$ cat config.mk
export PLATFORM = asap7
export DESIGN_NAME = vga_timing_gen
export DESIGN_NICKNAME = d
export VERILOG_FILES = /design/src/rtl/video_timing_pkg.sv /design/src/rtl/clk_en_div.sv /design/src/rtl/vga_timing_gen.sv
export SDC_FILE = /design/constraint.sdc
export NUM_CORES = 1
export LEC_CHECK = 0
export BUFFER_PORTS_ARGS = -buffer_cell BUFx2_ASAP7_75t_R
export CAP_MARGIN = 20
export CORE_MARGIN = 1.5
export CORE_UTILIZATION = 60
export CORNER = BC
export DETAILED_ROUTE_END_ITERATION = 12
export PLACE_DENSITY = 0.8
export SLEW_MARGIN = 20
export SYNTH_ARGS = -nofsm -noshare
export SYNTH_HDL_FRONTEND = slang
export SYNTH_SLANG_ARGS = --single-unit
$ cat constraint.sdc
# times in ps, capacitances in fF
create_clock -name clk -period 450 [get_ports clk]
set_clock_uncertainty 15 [all_clocks]
set_input_delay 0 -clock clk [delete_from_list [all_inputs] [get_ports clk]]
set_output_delay 0 -clock clk [all_outputs]
set_load 1 [all_outputs]
$ cat src/rtl/video_timing_pkg.sv
// Shared raster-mode description and helpers for the starsoc video blocks.
// Colour constants live in starsoc_params, not here.
package video_timing_pkg;

    typedef struct packed {
        int   h_visible;
        int   h_fp;
        int   h_sync;
        int   h_bp;
        int   v_visible;
        int   v_fp;
        int   v_sync;
        int   v_bp;
        logic h_pol;
        logic v_pol;
    } mode_t;

    localparam mode_t MODE_640x480_60 = '{
        h_visible: 640, h_fp: 16, h_sync: 96, h_bp: 48,
        v_visible: 480, v_fp: 10, v_sync: 2,  v_bp: 33,
        h_pol: 1'b0, v_pol: 1'b0
    };

    function automatic int h_total(input mode_t m);
        return m.h_visible + m.h_fp + m.h_sync + m.h_bp;
    endfunction

    function automatic int v_total(input mode_t m);
        return m.v_visible + m.v_fp + m.v_sync + m.v_bp;
    endfunction

endpackage

$ cat src/rtl/clk_en_div.sv
// Clock-enable divider: one-cycle tick every CLK_DIV cycles while enable is high.
// Reusable by any block that runs at pixel rate off the system clock.
module clk_en_div #(
    parameter int CLK_DIV = 4
) (
    input  logic clk,
    input  logic rst,
    input  logic enable,
    output logic tick
);

    // CLK_DIV=1 degenerates to a counter stuck at zero, so tick follows enable.
    localparam int              DW   = (CLK_DIV > 1) ? $clog2(CLK_DIV) : 1;
    localparam logic [DW-1:0]   LAST = DW'(CLK_DIV - 1);

    logic [DW-1:0] div_q, div_d;

    // NOTE: every variable gets a default at the top of always_comb so no path can infer a latch.
    always_comb begin
        div_d = div_q;
        if (!enable || div_q == LAST) begin
            div_d = '0;
        end else begin
            div_d = div_q + DW'(1);
        end
    end

    // NOTE: sequential state uses non-blocking assignments so all flops update together at the edge.
    always_ff @(posedge clk or posedge rst) begin
        if (rst) begin
            div_q <= '0;
        end else begin
            div_q <= div_d;
        end
    end

    assign tick = enable && (div_q == LAST);

endmodule

$ cat src/rtl/vga_timing_gen.sv
// Parametrised raster timing generator: sync, data-enable, coordinates and
// line/frame strobes, registered one clock after each pixel tick.
module vga_timing_gen
    import video_timing_pkg::*;
#(
    parameter int H_VISIBLE  = MODE_640x480_60.h_visible,
    parameter int H_FP       = MODE_640x480_60.h_fp,
    parameter int H_SYNC     = MODE_640x480_60.h_sync,
    parameter int H_BP       = MODE_640x480_60.h_bp,
    parameter int V_VISIBLE  = MODE_640x480_60.v_visible,
    parameter int V_FP       = MODE_640x480_60.v_fp,
    parameter int V_SYNC     = MODE_640x480_60.v_sync,
    parameter int V_BP       = MODE_640x480_60.v_bp,
    parameter bit H_SYNC_POL = MODE_640x480_60.h_pol,
    parameter bit V_SYNC_POL = MODE_640x480_60.v_pol,
    parameter int CLK_DIV    = 4,
    parameter int CW         = 11
) (
    input  logic          clk,
    input  logic          rst,
    input  logic          enable,
    output logic          pix_valid,
    output logic          hsync,
    output logic          vsync,
    output logic          de,
    output logic [CW-1:0] x,
    output logic [CW-1:0] y,
    output logic          line_start,
    output logic          frame_start
);

    localparam mode_t MODE = '{
        h_visible: H_VISIBLE, h_fp: H_FP, h_sync: H_SYNC, h_bp: H_BP,
        v_visible: V_VISIBLE, v_fp: V_FP, v_sync: V_SYNC, v_bp: V_BP,
        h_pol: H_SYNC_POL, v_pol: V_SYNC_POL
    };

    localparam logic [CW-1:0] H_LAST   = CW'(h_total(MODE) - 1);
    localparam logic [CW-1:0] V_LAST   = CW'(v_total(MODE) - 1);
    localparam logic [CW-1:0] H_VIS    = CW'(H_VISIBLE);
    localparam logic [CW-1:0] V_VIS    = CW'(V_VISIBLE);
    localparam logic [CW-1:0] HS_FIRST = CW'(H_VISIBLE + H_FP);
    localparam logic [CW-1:0] HS_LAST  = CW'(H_VISIBLE + H_FP + H_SYNC - 1);
    localparam logic [CW-1:0] VS_FIRST = CW'(V_VISIBLE + V_FP);
    localparam logic [CW-1:0] VS_LAST  = CW'(V_VISIBLE + V_FP + V_SYNC - 1);
    localparam logic          H_IDLE   = ~H_SYNC_POL;
    localparam logic          V_IDLE   = ~V_SYNC_POL;

    logic tick;

    clk_en_div #(.CLK_DIV(CLK_DIV)) u_div (
        .clk    (clk),
        .rst    (rst),
        .enable (enable),
        .tick   (tick)
    );

    logic [CW-1:0] hc_q, hc_d, vc_q, vc_d;

    always_comb begin
        hc_d = hc_q;
        vc_d = vc_q;
        if (!enable) begin
            hc_d = '0;
            vc_d = '0;
        end else if (tick) begin
            if (hc_q == H_LAST) begin
                hc_d = '0;
                vc_d = (vc_q == V_LAST) ? '0 : vc_q + CW'(1);
            end else begin
                hc_d = hc_q + CW'(1);
            end
        end
    end

    logic          pix_valid_q, hsync_q, vsync_q, de_q, line_start_q, frame_start_q;
    logic          pix_valid_d, hsync_d, vsync_d, de_d, line_start_d, frame_start_d;
    logic [CW-1:0] x_q, x_d, y_q, y_d;

    // Decode the pre-increment position; strobes pulse only alongside pix_valid.
    always_comb begin
        pix_valid_d   = 1'b0;
        line_start_d  = 1'b0;
        frame_start_d = 1'b0;
        hsync_d       = hsync_q;
        vsync_d       = vsync_q;
        de_d          = de_q;
        x_d           = x_q;
        y_d           = y_q;
        if (!enable) begin
            hsync_d = H_IDLE;
            vsync_d = V_IDLE;
            de_d    = 1'b0;
            x_d     = '0;
            y_d     = '0;
        end else if (tick) begin
            pix_valid_d   = 1'b1;
            x_d           = hc_q;
            y_d           = vc_q;
            de_d          = (hc_q < H_VIS) && (vc_q < V_VIS);
            hsync_d       = (hc_q >= HS_FIRST && hc_q <= HS_LAST) ? H_SYNC_POL : H_IDLE;
            vsync_d       = (vc_q >= VS_FIRST && vc_q <= VS_LAST) ? V_SYNC_POL : V_IDLE;
            line_start_d  = (hc_q == '0);
            frame_start_d = (hc_q == '0) && (vc_q == '0);
        end
    end

    always_ff @(posedge clk or posedge rst) begin
        if (rst) begin
            hc_q          <= '0;
            vc_q          <= '0;
            pix_valid_q   <= 1'b0;
            hsync_q       <= H_IDLE;
            vsync_q       <= V_IDLE;
            de_q          <= 1'b0;
            x_q           <= '0;
            y_q           <= '0;
            line_start_q  <= 1'b0;
            frame_start_q <= 1'b0;
        end else begin
            hc_q          <= hc_d;
            vc_q          <= vc_d;
            pix_valid_q   <= pix_valid_d;
            hsync_q       <= hsync_d;
            vsync_q       <= vsync_d;
            de_q          <= de_d;
            x_q           <= x_d;
            y_q           <= y_d;
            line_start_q  <= line_start_d;
            frame_start_q <= frame_start_d;
        end
    end

    assign pix_valid   = pix_valid_q;
    assign hsync       = hsync_q;
    assign vsync       = vsync_q;
    assign de          = de_q;
    assign x           = x_q;
    assign y           = y_q;
    assign line_start  = line_start_q;
    assign frame_start = frame_start_q;

endmodule

==> metrics, run 1 <==
M3 wire length 332 microns; Psw 78.6 uW; critical path type register to register; vias in the first global route 2,401; 1st-iter DRT viols 119; drt wl/cell 1.65 microns; hold_ws 0.636 ps; GP Congestion 0.520; post-layout min period 249 ps; clk sinks 52; P per Cell Area 5400 nW/um^2; DR vias 2,602; status complete, no violations; Cell Area, Synth 38.6 sq um; Critical Path Max Stage Delay 64 ps; # Max-Cap Violations 0; vias per inst 6.52; busiest grt layer M2; Area contributors post-synth DFFASRHQNx1 51%, NAND2x1 7.0%, OA211x2 6.6%; post-cts gate resize count 0; Clk network pwr share 37.4%; Post-synth ARST share 100%; Netlist cell types 25; Buffers on Ports 30; initial core utilization 61.7%; Sequential Power Share 46.7%; Reg clk slew, reported paths 33 ps; Comb power frac 15.9%; Root Driver BUFx2; Sw Ratio 32.7%; Seq/Total Area, Yosys 51.1%; Startpoint Class register; Int Power 162 uW; Routed Antenna Nets 0; Syn Area/Cell 0.147 sq um; Clock Latency Late Sink 43 ps; worst r2r path cells 5; Die ar. 121 sq um; CP cell instances OR5x1 > OR2x6 > OR4x1 > OR4x1 > OAI21x1; final period utilization 55.4%; M4 wire len 68 microns; Total Routed Length 659 microns; CP top delay family simple AND/OR/NAND/NOR gates; Max clock buf depth 2; peak supply drop 1870 uV; largest net degree at the start of global routing 47; M4 usage 2.06%; Synth area leader DFFASRHQNx1; Fmax 4010 MHz; RSZ-0062 raised after global routing false; FF-to-FF End vc_q[3]; CP endpoint kind register; worst-path fanout max 13; Tightest Pin Transition 129 ps; crit path DAT 262 ps; Cells after Synth 262; FF-to-FF setup slack 201 ps; Most used DFF post-synth DFFASRHQNx1; M3 usage 14.0%; row count 29; Die H 11.0 microns; core area 62.6 sq um; Ports 31; area delta synth->final 15.5%; slowest CP cell DFFASRHQNx1; diode count 0; count leader, synth DFFASRHQNx1; M2 wire length 248 microns; HPWL Detailed 451 microns; Num CTS Buffers 5; synthesis-stage register bit count 52; Final #Nets 343; routing usage on M2 16.5%; CTS tree done; Relative slew margins 59.5%; synthesis warning total 1; most frequent CP cell OR4x1; Pleak 21.2 nW; first drt pass iteration count 3; top cells by count, synth 52 x DFFASRHQNx1, 38 x INVx1, 31 x NAND2x1; Residual DRC 0; share of cells above drive strength 1 29.0%; Slew Viols, Final 0; RR Startpoint hc_q[0]; Die W 11.0 microns; H-tree levels 2; global-route wire length before repair 1.14 mm; Post-CTS Setup Repair Bufs 0; worst path bufs/invs 0; # setup viols final 0; endpoints failing hold 0; Yosys top cell area share 51.1%; worst hold path type input port to asynchronous set/reset pin; Crit path required time 463 ps; Congestion Overflow GR 0; Total GRT Usage 6.95%; Final TNS setup 0 ps
-- placed cells by master (no fill, tap or decap), drive strengths merged --
cell type	Yosys	final
OA33	1	1
AND4	6	6
NAND2	31	31
AND3	12	12
OAI21	8	8
TIEHI	1	52
DFFASRHQN	52	52
OR5	5	5
OR4	8	8
OA211	22	22
BUF	18	45
INV	38	39
AND2	12	12
XNOR2	2	2
XOR2	6	6
OR2	6	6
AOI21	3	3
NOR2	8	8
AND5	4	4
OR3	10	10
AO21	5	5
OA21	4	4
-- worst register-to-register path, stage delays in order, from the launching register on --
cell	delay, ps
DFFASRHQNx1	64
OR5x1	46
OR2x6	29
OR4x1	42
OR4x1	33
OAI21x1	7
-- power groups by stage --
| stage | clock [mW] | combinational [mW] | sequential [mW] |
|---|---|---|---|
| 5_1_grt | 0.0954 | 0.0408 | 0.113 |
| 2_1_floorplan | 0 | 0.0299 | 0.115 |
| 6_report | 0.0901 | 0.0383 | 0.112 |
| 4_1_cts | 0.0912 | 0.0384 | 0.112 |
| 3_5_place_dp | 0 | 0.0372 | 0.116 |
| 3_3_place_gp | 0 | 0.0370 | 0.116 |
-- cell type report --
class / instances / area, sq um
clock buffers: 7 / 0.714
clock inverters: 1 / 0.0729
fillers: 331 / 18.0
inverters: 38 / 1.66
multi-input cells: 153 / 15.6
flip-flops and latches: 52 / 19.7
well taps: 58 / 1.69
tie cells: 52 / 2.27
repair buffers: 38 / 2.86
-- per-layer routing --
metal	vias to the layer above	share of wire, %
M5	0	1.5
M6	0	0
M2	1427	38
M3	179	50
M4	19	10
M1	977	-
M7	-	0
-- metrics by stage --
stage	util, %	setup slack [ps]	instance area [sq um]	power [mW]	instances
after floorplan	-	213	40.8	0.145	313
after global placement	69.3	216	43.4	0.153	385
after detailed placement	69.3	213	43.4	0.153	385
after CTS	71.2	205	44.6	0.242	399
after global routing	71.2	196	44.6	0.249	399
final	71.2	201	44.6	0.241	399
-- how the worst max path moves through the flow --
stage / startpoint / endpoint / slack [ps] / cells after the start
final: hc_q[0] / vc_q[3] / 201 / 5
after global routing: hc_q[0] / vc_q[9] / 196 / 5
after CTS: hc_q[0] / vc_q[3] / 205 / 5
after detailed placement: hc_q[0] / vc_q[3] / 213 / 5
after global placement: hc_q[0] / vc_q[3] / 216 / 5
after floorplan: hc_q[4] / vc_q[3] / 213 / 6
-- repair_timing --
item                       CTS  global route
hold buffers                 6             0
hold endpoints to repair    35             0
setup endpoints to repair    0             0
-- flip-flops by register name, indices dropped and copies added (netlist names) --
signal and flops:
pix_valid 1, vc_q 11, y 11, vsync 1
u_div.div_q 2, line_start 1, x 11, de 1
hc_q 11, hsync 1, frame_start 1
-- cell families (layout without fill, tap and decap cells) --
logic type	count (synthesis)	in the layout	synth area share [%]
compound gates	43	43	12.5
flops	52	52	51.1
xor+xnor	8	8	3.32
simple gates	102	102	24.6
other cells	1	52	0.113
buf+inv	56	84	8.39
No activity file was read; power rests on OpenSTA's default activity.
==> run 2: changes to the inputs <==
Settings changed: CORE_UTILIZATION 60 to 53, PLACE_DENSITY 0.8 to 0.74.
Clock period 450 ps to 221 ps, I/O delays scaled along.
==> run 2 against run 1 <==
Compared with the run above: routed wire length up 9.0%; sequential power up 100%; global-route usage down 0.25 points; cell count up 11%; critical path type unchanged; critical endpoint is now vc_q[4]; highest routed layer unchanged.
==> metrics, run 2 (same netlist as run 1, synthesis figures left out) <==
status complete, no violations; CTS tree done; Final #Nets 383 (+12%); peak supply drop 3700 uV (+98%); Psw 170 uW (+120%); DR vias 2,745 (+5.5%); worst-path fanout max 8 (-5); M3 usage 13.5% (-0.54 points); row count 31 (+6.9%); post-layout min period 218 ps (-31.2 ps); share of cells above drive strength 1 36.7% (+7.7 points); Die ar. 133 sq um (+9.5%); Relative slew margins 78.3% (+19 points); Sequential Power Share 45.5% (-1.2 points); fill cell count 398 (+20%); H-tree levels 2 (unchanged); vias per inst 6.20 (-5.0%); CP endpoint kind register; first drt pass iteration count 4 (+1); Num CTS Buffers 5 (unchanged); core area 71.0 sq um (+13%); Routed Antenna Nets 0 (unchanged); Pleak 26.4 nW (+25%); Total GRT Usage 6.70% (-0.25 points); GP Congestion 0.514 (-1.2%); crit path DAT 233 ps (-29 ps); busiest grt layer M2; Fmax 4590 MHz (+14%); Crit path required time 236 ps (-227 ps); endpoints failing hold 0 (unchanged); Clk network pwr share 37.0% (-0.4 points); P per Cell Area 10,400 nW/um^2 (+92%); # setup viols final 0 (unchanged); most frequent cells in the layout 52 x DFFASRHQNx1, 52 x TIEHIx1, 45 x BUFx2; Total Routed Length 718 microns (+9.0%); RSZ-0062 raised after global routing true; vias in the first global route 2,514 (+4.7%); M4 usage 1.81% (-0.24 points); Clock Latency Late Sink 43 ps (about the same); Slew Viols, Final 0 (unchanged); final period utilization 98.6% (+43 points); critical path type register to register; area delta synth->final 24.7%; Die W 11.5 microns (+4.7%); Finished Cell Area 48.1 sq um (+7.9%); FF-to-FF setup slack 3 ps (-198 ps); largest net degree at the start of global routing 44 (-6.4%); routing usage on M2 16.1% (-0.38 points); Sw Ratio 34.1% (+1.4 points); Congestion Overflow GR 0 (unchanged); initial core utilization 54.4% (-7.3 points); Comb power frac 17.5% (+1.6 points); HPWL Detailed 536 microns (+19%); Post-DP Area 46.5 sq um (+7.1%); diode count 0 (unchanged); global-route wire length before repair 1.20 mm (+4.9%); Root Driver BUFx2; worst hold path type input port to register; 1st-iter DRT viols 103 (-13%); Int Power 329 uW (+100%); clk sinks 52 (unchanged); Tightest Pin Transition 69.6 ps (-59.9 ps); Ports 31 (unchanged); Startpoint Class register; drt wl/cell 1.62 microns (-1.9%); Core Util, Final 67.8% (-3.4 points); # Max-Cap Violations 0 (unchanged); Residual DRC 0 (unchanged); Die H 11.5 microns (+4.7%); Max clock buf depth 2 (unchanged); Buffers on Ports 30 (unchanged); Reg clk slew, reported paths 36 ps (+2 ps)
==> run 2: cell types whose count changed in the layout (fill, tap and decap cells not counted), sizes merged <==
cell  delta
INV      +1
BUF     +39
==> run 2: path summary, 6_finish.rpt <==
check / from / to / cells after the start
max: hc_q[3] / vc_q[4] / 6
min: enable / vsync / 7
max reg2reg: hc_q[3] / vc_q[4] / 6
min reg2reg: de / de / 2
max in group asynchronous: rst / x[10] / 7
min in group asynchronous: rst / vsync / 6
==> run 2: per-stage QoR <==
stage / hold slack (ps) / std cells / TNS [ps] / worst slack (ps) / power (mW)
detailed placement: -2.64 / 423 / 0 / 9.02 / 0.318
finish: 5.83 / 443 / 0 / 3.09 / 0.499
global placement: -2.37 / 423 / 0 / 9.44 / 0.317
global route: 4.78 / 443 / -1.46 / -1.46 / 0.517
CTS: 4.80 / 441 / 0 / 3.83 / 0.499
floorplan: 9.89 / 313 / -59.4 / -14.2 / 0.295
==> run 2: repair_timing <==
action	4_1_cts	5_1_grt
endpoints found under the setup margin	0	3
hold buffers	10	0
gates resized for setup	0	1
endpoints found under the hold margin	47	0
setup buffers	0	2
==> run 2: layout make-up <==
| type | instances | area, sq um | share of cell area (%) |
|---|---|---|---|
| well taps | 62 | 1.81 | 3.76 |
| clock inverters | 2 | 0.160 | 0.333 |
| clock buffers | 6 | 0.598 | 1.24 |
| flip-flops and latches | 52 | 19.7 | 41.0 |
| inverters | 38 | 1.66 | 3.45 |
| multi-input cells | 153 | 15.6 | 32.4 |
| repair buffers | 78 | 6.30 | 13.1 |
| tie cells | 52 | 2.27 | 4.73 |
==> run 2: layer usage <==
metal  up-vias  wire, microns
M4          21             74
M1        1057              -
M5           0             11
M3         168            351
M7           -              0
M2        1499            280
M6           0              0
==> run 2: power groups by stage <==
| stage | combinational, mW | clock (mW) | sequential [mW] |
|---|---|---|---|
| after CTS | 0.0874 | 0.185 | 0.227 |
| after detailed placement | 0.0836 | 0 | 0.234 |
| final | 0.0872 | 0.185 | 0.227 |
| after global routing | 0.0926 | 0.196 | 0.228 |
| after floorplan | 0.0608 | 0 | 0.235 |
| after global placement | 0.0829 | 0 | 0.234 |
==> run 2: critical path: stages, from the launching register on <==
cell         delay, ps
DFFASRHQNx1         47
OR5x1               42
OR2x6               25
BUFx3               15
OR5x1               33
NAND2x1              9
AND3x1              18
==> run 3: changes to the inputs <==
Settings changed: BUFFER_PORTS_ARGS -buffer_cell BUFx2_ASAP7_75t_R to unset, CORE_MARGIN 1.5 to 1, CORE_UTILIZATION 53 to 57, DONT_BUFFER_PORTS set to 1, PLACE_DENSITY 0.74 to 0.75.
==> run 3 against run 2 <==
Compared with the run above: the run now ends with negative hold slack unresolved; combinational power fell by 18%; fmax decreased by 1.1%; die area decreased by 21%; clock power about the same; cell count decreased by 9.3%; critical endpoint is now vc_q[9].
==> metrics, run 3 (same netlist as run 1, synthesis figures left out) <==
status finished with violations; failing checks negative hold slack; FF-to-FF setup slack 0.6 ps (-2 ps); clk sinks 52 (unchanged); drt wl/cell 1.72 microns (+6.1%); Clock Latency Late Sink 43 ps (about the same); worst r2r path cells 5 (-1); vias in the first global route 2,285 (-9.1%); crit path DAT 235 ps (+2 ps); worst path bufs/invs 0 (-1); endpoints failing hold 1 (+1); global-route wire length before repair 1.11 mm (-6.9%); Finished Cell Area 45.1 sq um (-6.3%); Die W 10.2 microns (-11%); RSZ-0062 raised after global routing true; initial core utilization 58.4% (+4.0 points); Crit path required time 236 ps (about the same); Total Power 483 uW (-3.2%); Routed Antenna Nets 0 (unchanged); peak supply drop 3130 uV (-15%); critical path type register to register; Die ar. 105 sq um (-21%); DR top layer M5; Total Routed Length 691 microns (-3.8%); hold depth 4 (-3); WP depth 5 (-1); Root Driver BUFx2; final period utilization 99.7% (+1.1 points); diode count 0 (unchanged); core area 66.0 sq um (-6.9%); Post-DP Area 43.7 sq um (-6.0%); worst-path fanout max 9 (+1); Tightest Pin Transition 126 ps (+56.3 ps); H-tree levels 2 (unchanged); Die H 10.2 microns (-11%); slowest CP cell DFFASRHQNx1; Num CTS Buffers 5 (unchanged); Buffers on Ports 0 (-100%); Ports 31 (unchanged); Total GRT Usage 8.52% (+1.8 points); most frequent cells in the layout 52 x DFFASRHQNx1, 52 x TIEHIx1, 38 x INVx1; Post-CTS Setup Repair Bufs 0 (unchanged); M2 wire length 256 microns (-8.6%); vias per inst 6.58 (+6.1%); Residual DRC 0 (unchanged); worst hold path type input port to register; # setup viols final 0 (unchanged); most frequent CP cell OR4x1; area delta synth->final 16.8%; M3 wire length 334 microns (-4.8%); 1st-iter DRT viols 92 (-11%); P per Cell Area 10,700 nW/um^2 (+3.3%); HPWL Detailed 496 microns (-7.6%); Max clock buf depth 2 (unchanged); Congestion Overflow GR 0 (unchanged); Pleak 23.6 nW (-10%); Relative slew margins 60.7% (-18 points); Reg clk slew, reported paths 35 ps (about the same); CTS tree done; largest net degree at the start of global routing 47 (+6.8%); Slew Viols, Final 0 (unchanged); CP top delay family simple AND/OR/NAND/NOR gates; post-cts gate resize count 0 (unchanged); CP cell instances OR5x1 > OR2x6 > OR4x1 > OR4x1 > OAI21x1; GP Congestion 0.526 (+2.3%); Fmax 4540 MHz (-1.1%); first drt pass iteration count 4 (unchanged); Core Util, Final 68.3% (+0.43 points); row count 30 (-3.2%); share of cells above drive strength 1 29.2% (-7.5 points); # Max-Cap Violations 0 (unchanged); non-filler cells, final 402 (-9.3%); DP Cell Count 385 (-9.0%); post-layout min period 220 ps (+2.47 ps); CP endpoint kind register; Startpoint Class register; Critical Path Max Stage Delay 49 ps (+2 ps); hold_ws -2.23 ps (-8.06 ps); DR vias 2,644 (-3.7%); M4 wire len 82 microns (+11%); Final #Nets 344 (-10%)
## run 3: cell count changes in the layout (fill, tap and decap cells not counted), sizes merged
| cell | before | now |
|---|---|---|
| BUF | 84 | 46 |
| INV | 40 | 39 |
## run 3: cell type report
| class | instances | area [sq um] |
|---|---|---|
| Fill cell | 349 | 21.0 |
| Sequential cell | 52 | 19.7 |
| Multi-Input combinational cell | 153 | 15.6 |
| Timing Repair Buffer | 39 | 3.34 |
| Tie cell | 52 | 2.27 |
| Tap cell | 60 | 1.75 |
| Inverter | 38 | 1.66 |
| Clock buffer | 7 | 0.671 |
| Clock inverter | 1 | 0.0729 |
## run 3: power breakdown
part / internal [mW] / switching (mW)
clock network: 0.0704 / 0.113
logic: 0.0265 / 0.0450
registers: 0.223 / 0.00467
total: 0.320 / 0.163
## run 3: timing repair
action / 4_1_cts / 5_1_grt
hold buffers: 9 / 0
endpoints found under the hold margin: 104 / 0
endpoints found under the setup margin: 0 / 7
## run 3: stage by stage
step | setup WS [ps] | hold slack (ps) | setup TNS, ps
2_1_floorplan | -14.2 | 9.89 | -59.4
3_3_place_gp | 9.49 | -18.1 | 0
3_5_place_dp | 7.14 | -17.3 | 0
4_1_cts | 1.12 | 1.56 | 0
5_1_grt | -4.77 | 1.43 | -20.7
6_report | 0.617 | -2.23 | 0
## run 3: worst paths after layout
kind                       startpoint      end
min in group asynchronous         rst  hc_q[6]
max in group asynchronous         rst    vsync
min                            enable    vsync
max reg2reg                   hc_q[4]  vc_q[9]
max                           hc_q[4]  vc_q[9]
min reg2reg                   vc_q[9]  vc_q[9]
## run 3: worst min-delay path, stage by stage
cell and delay (ps):
BUFx2 10, BUFx2 39, NAND2x1 9, BUFx2 12
## run 3: per-layer routing
layer | vias to the layer above | GRT usage [%]
M7 | - | 0
M6 | 0 | 0
M5 | 0 | 1.96
M4 | 18 | 2.44
M3 | 172 | 16.2
M2 | 1475 | 21.2
M1 | 979 | -
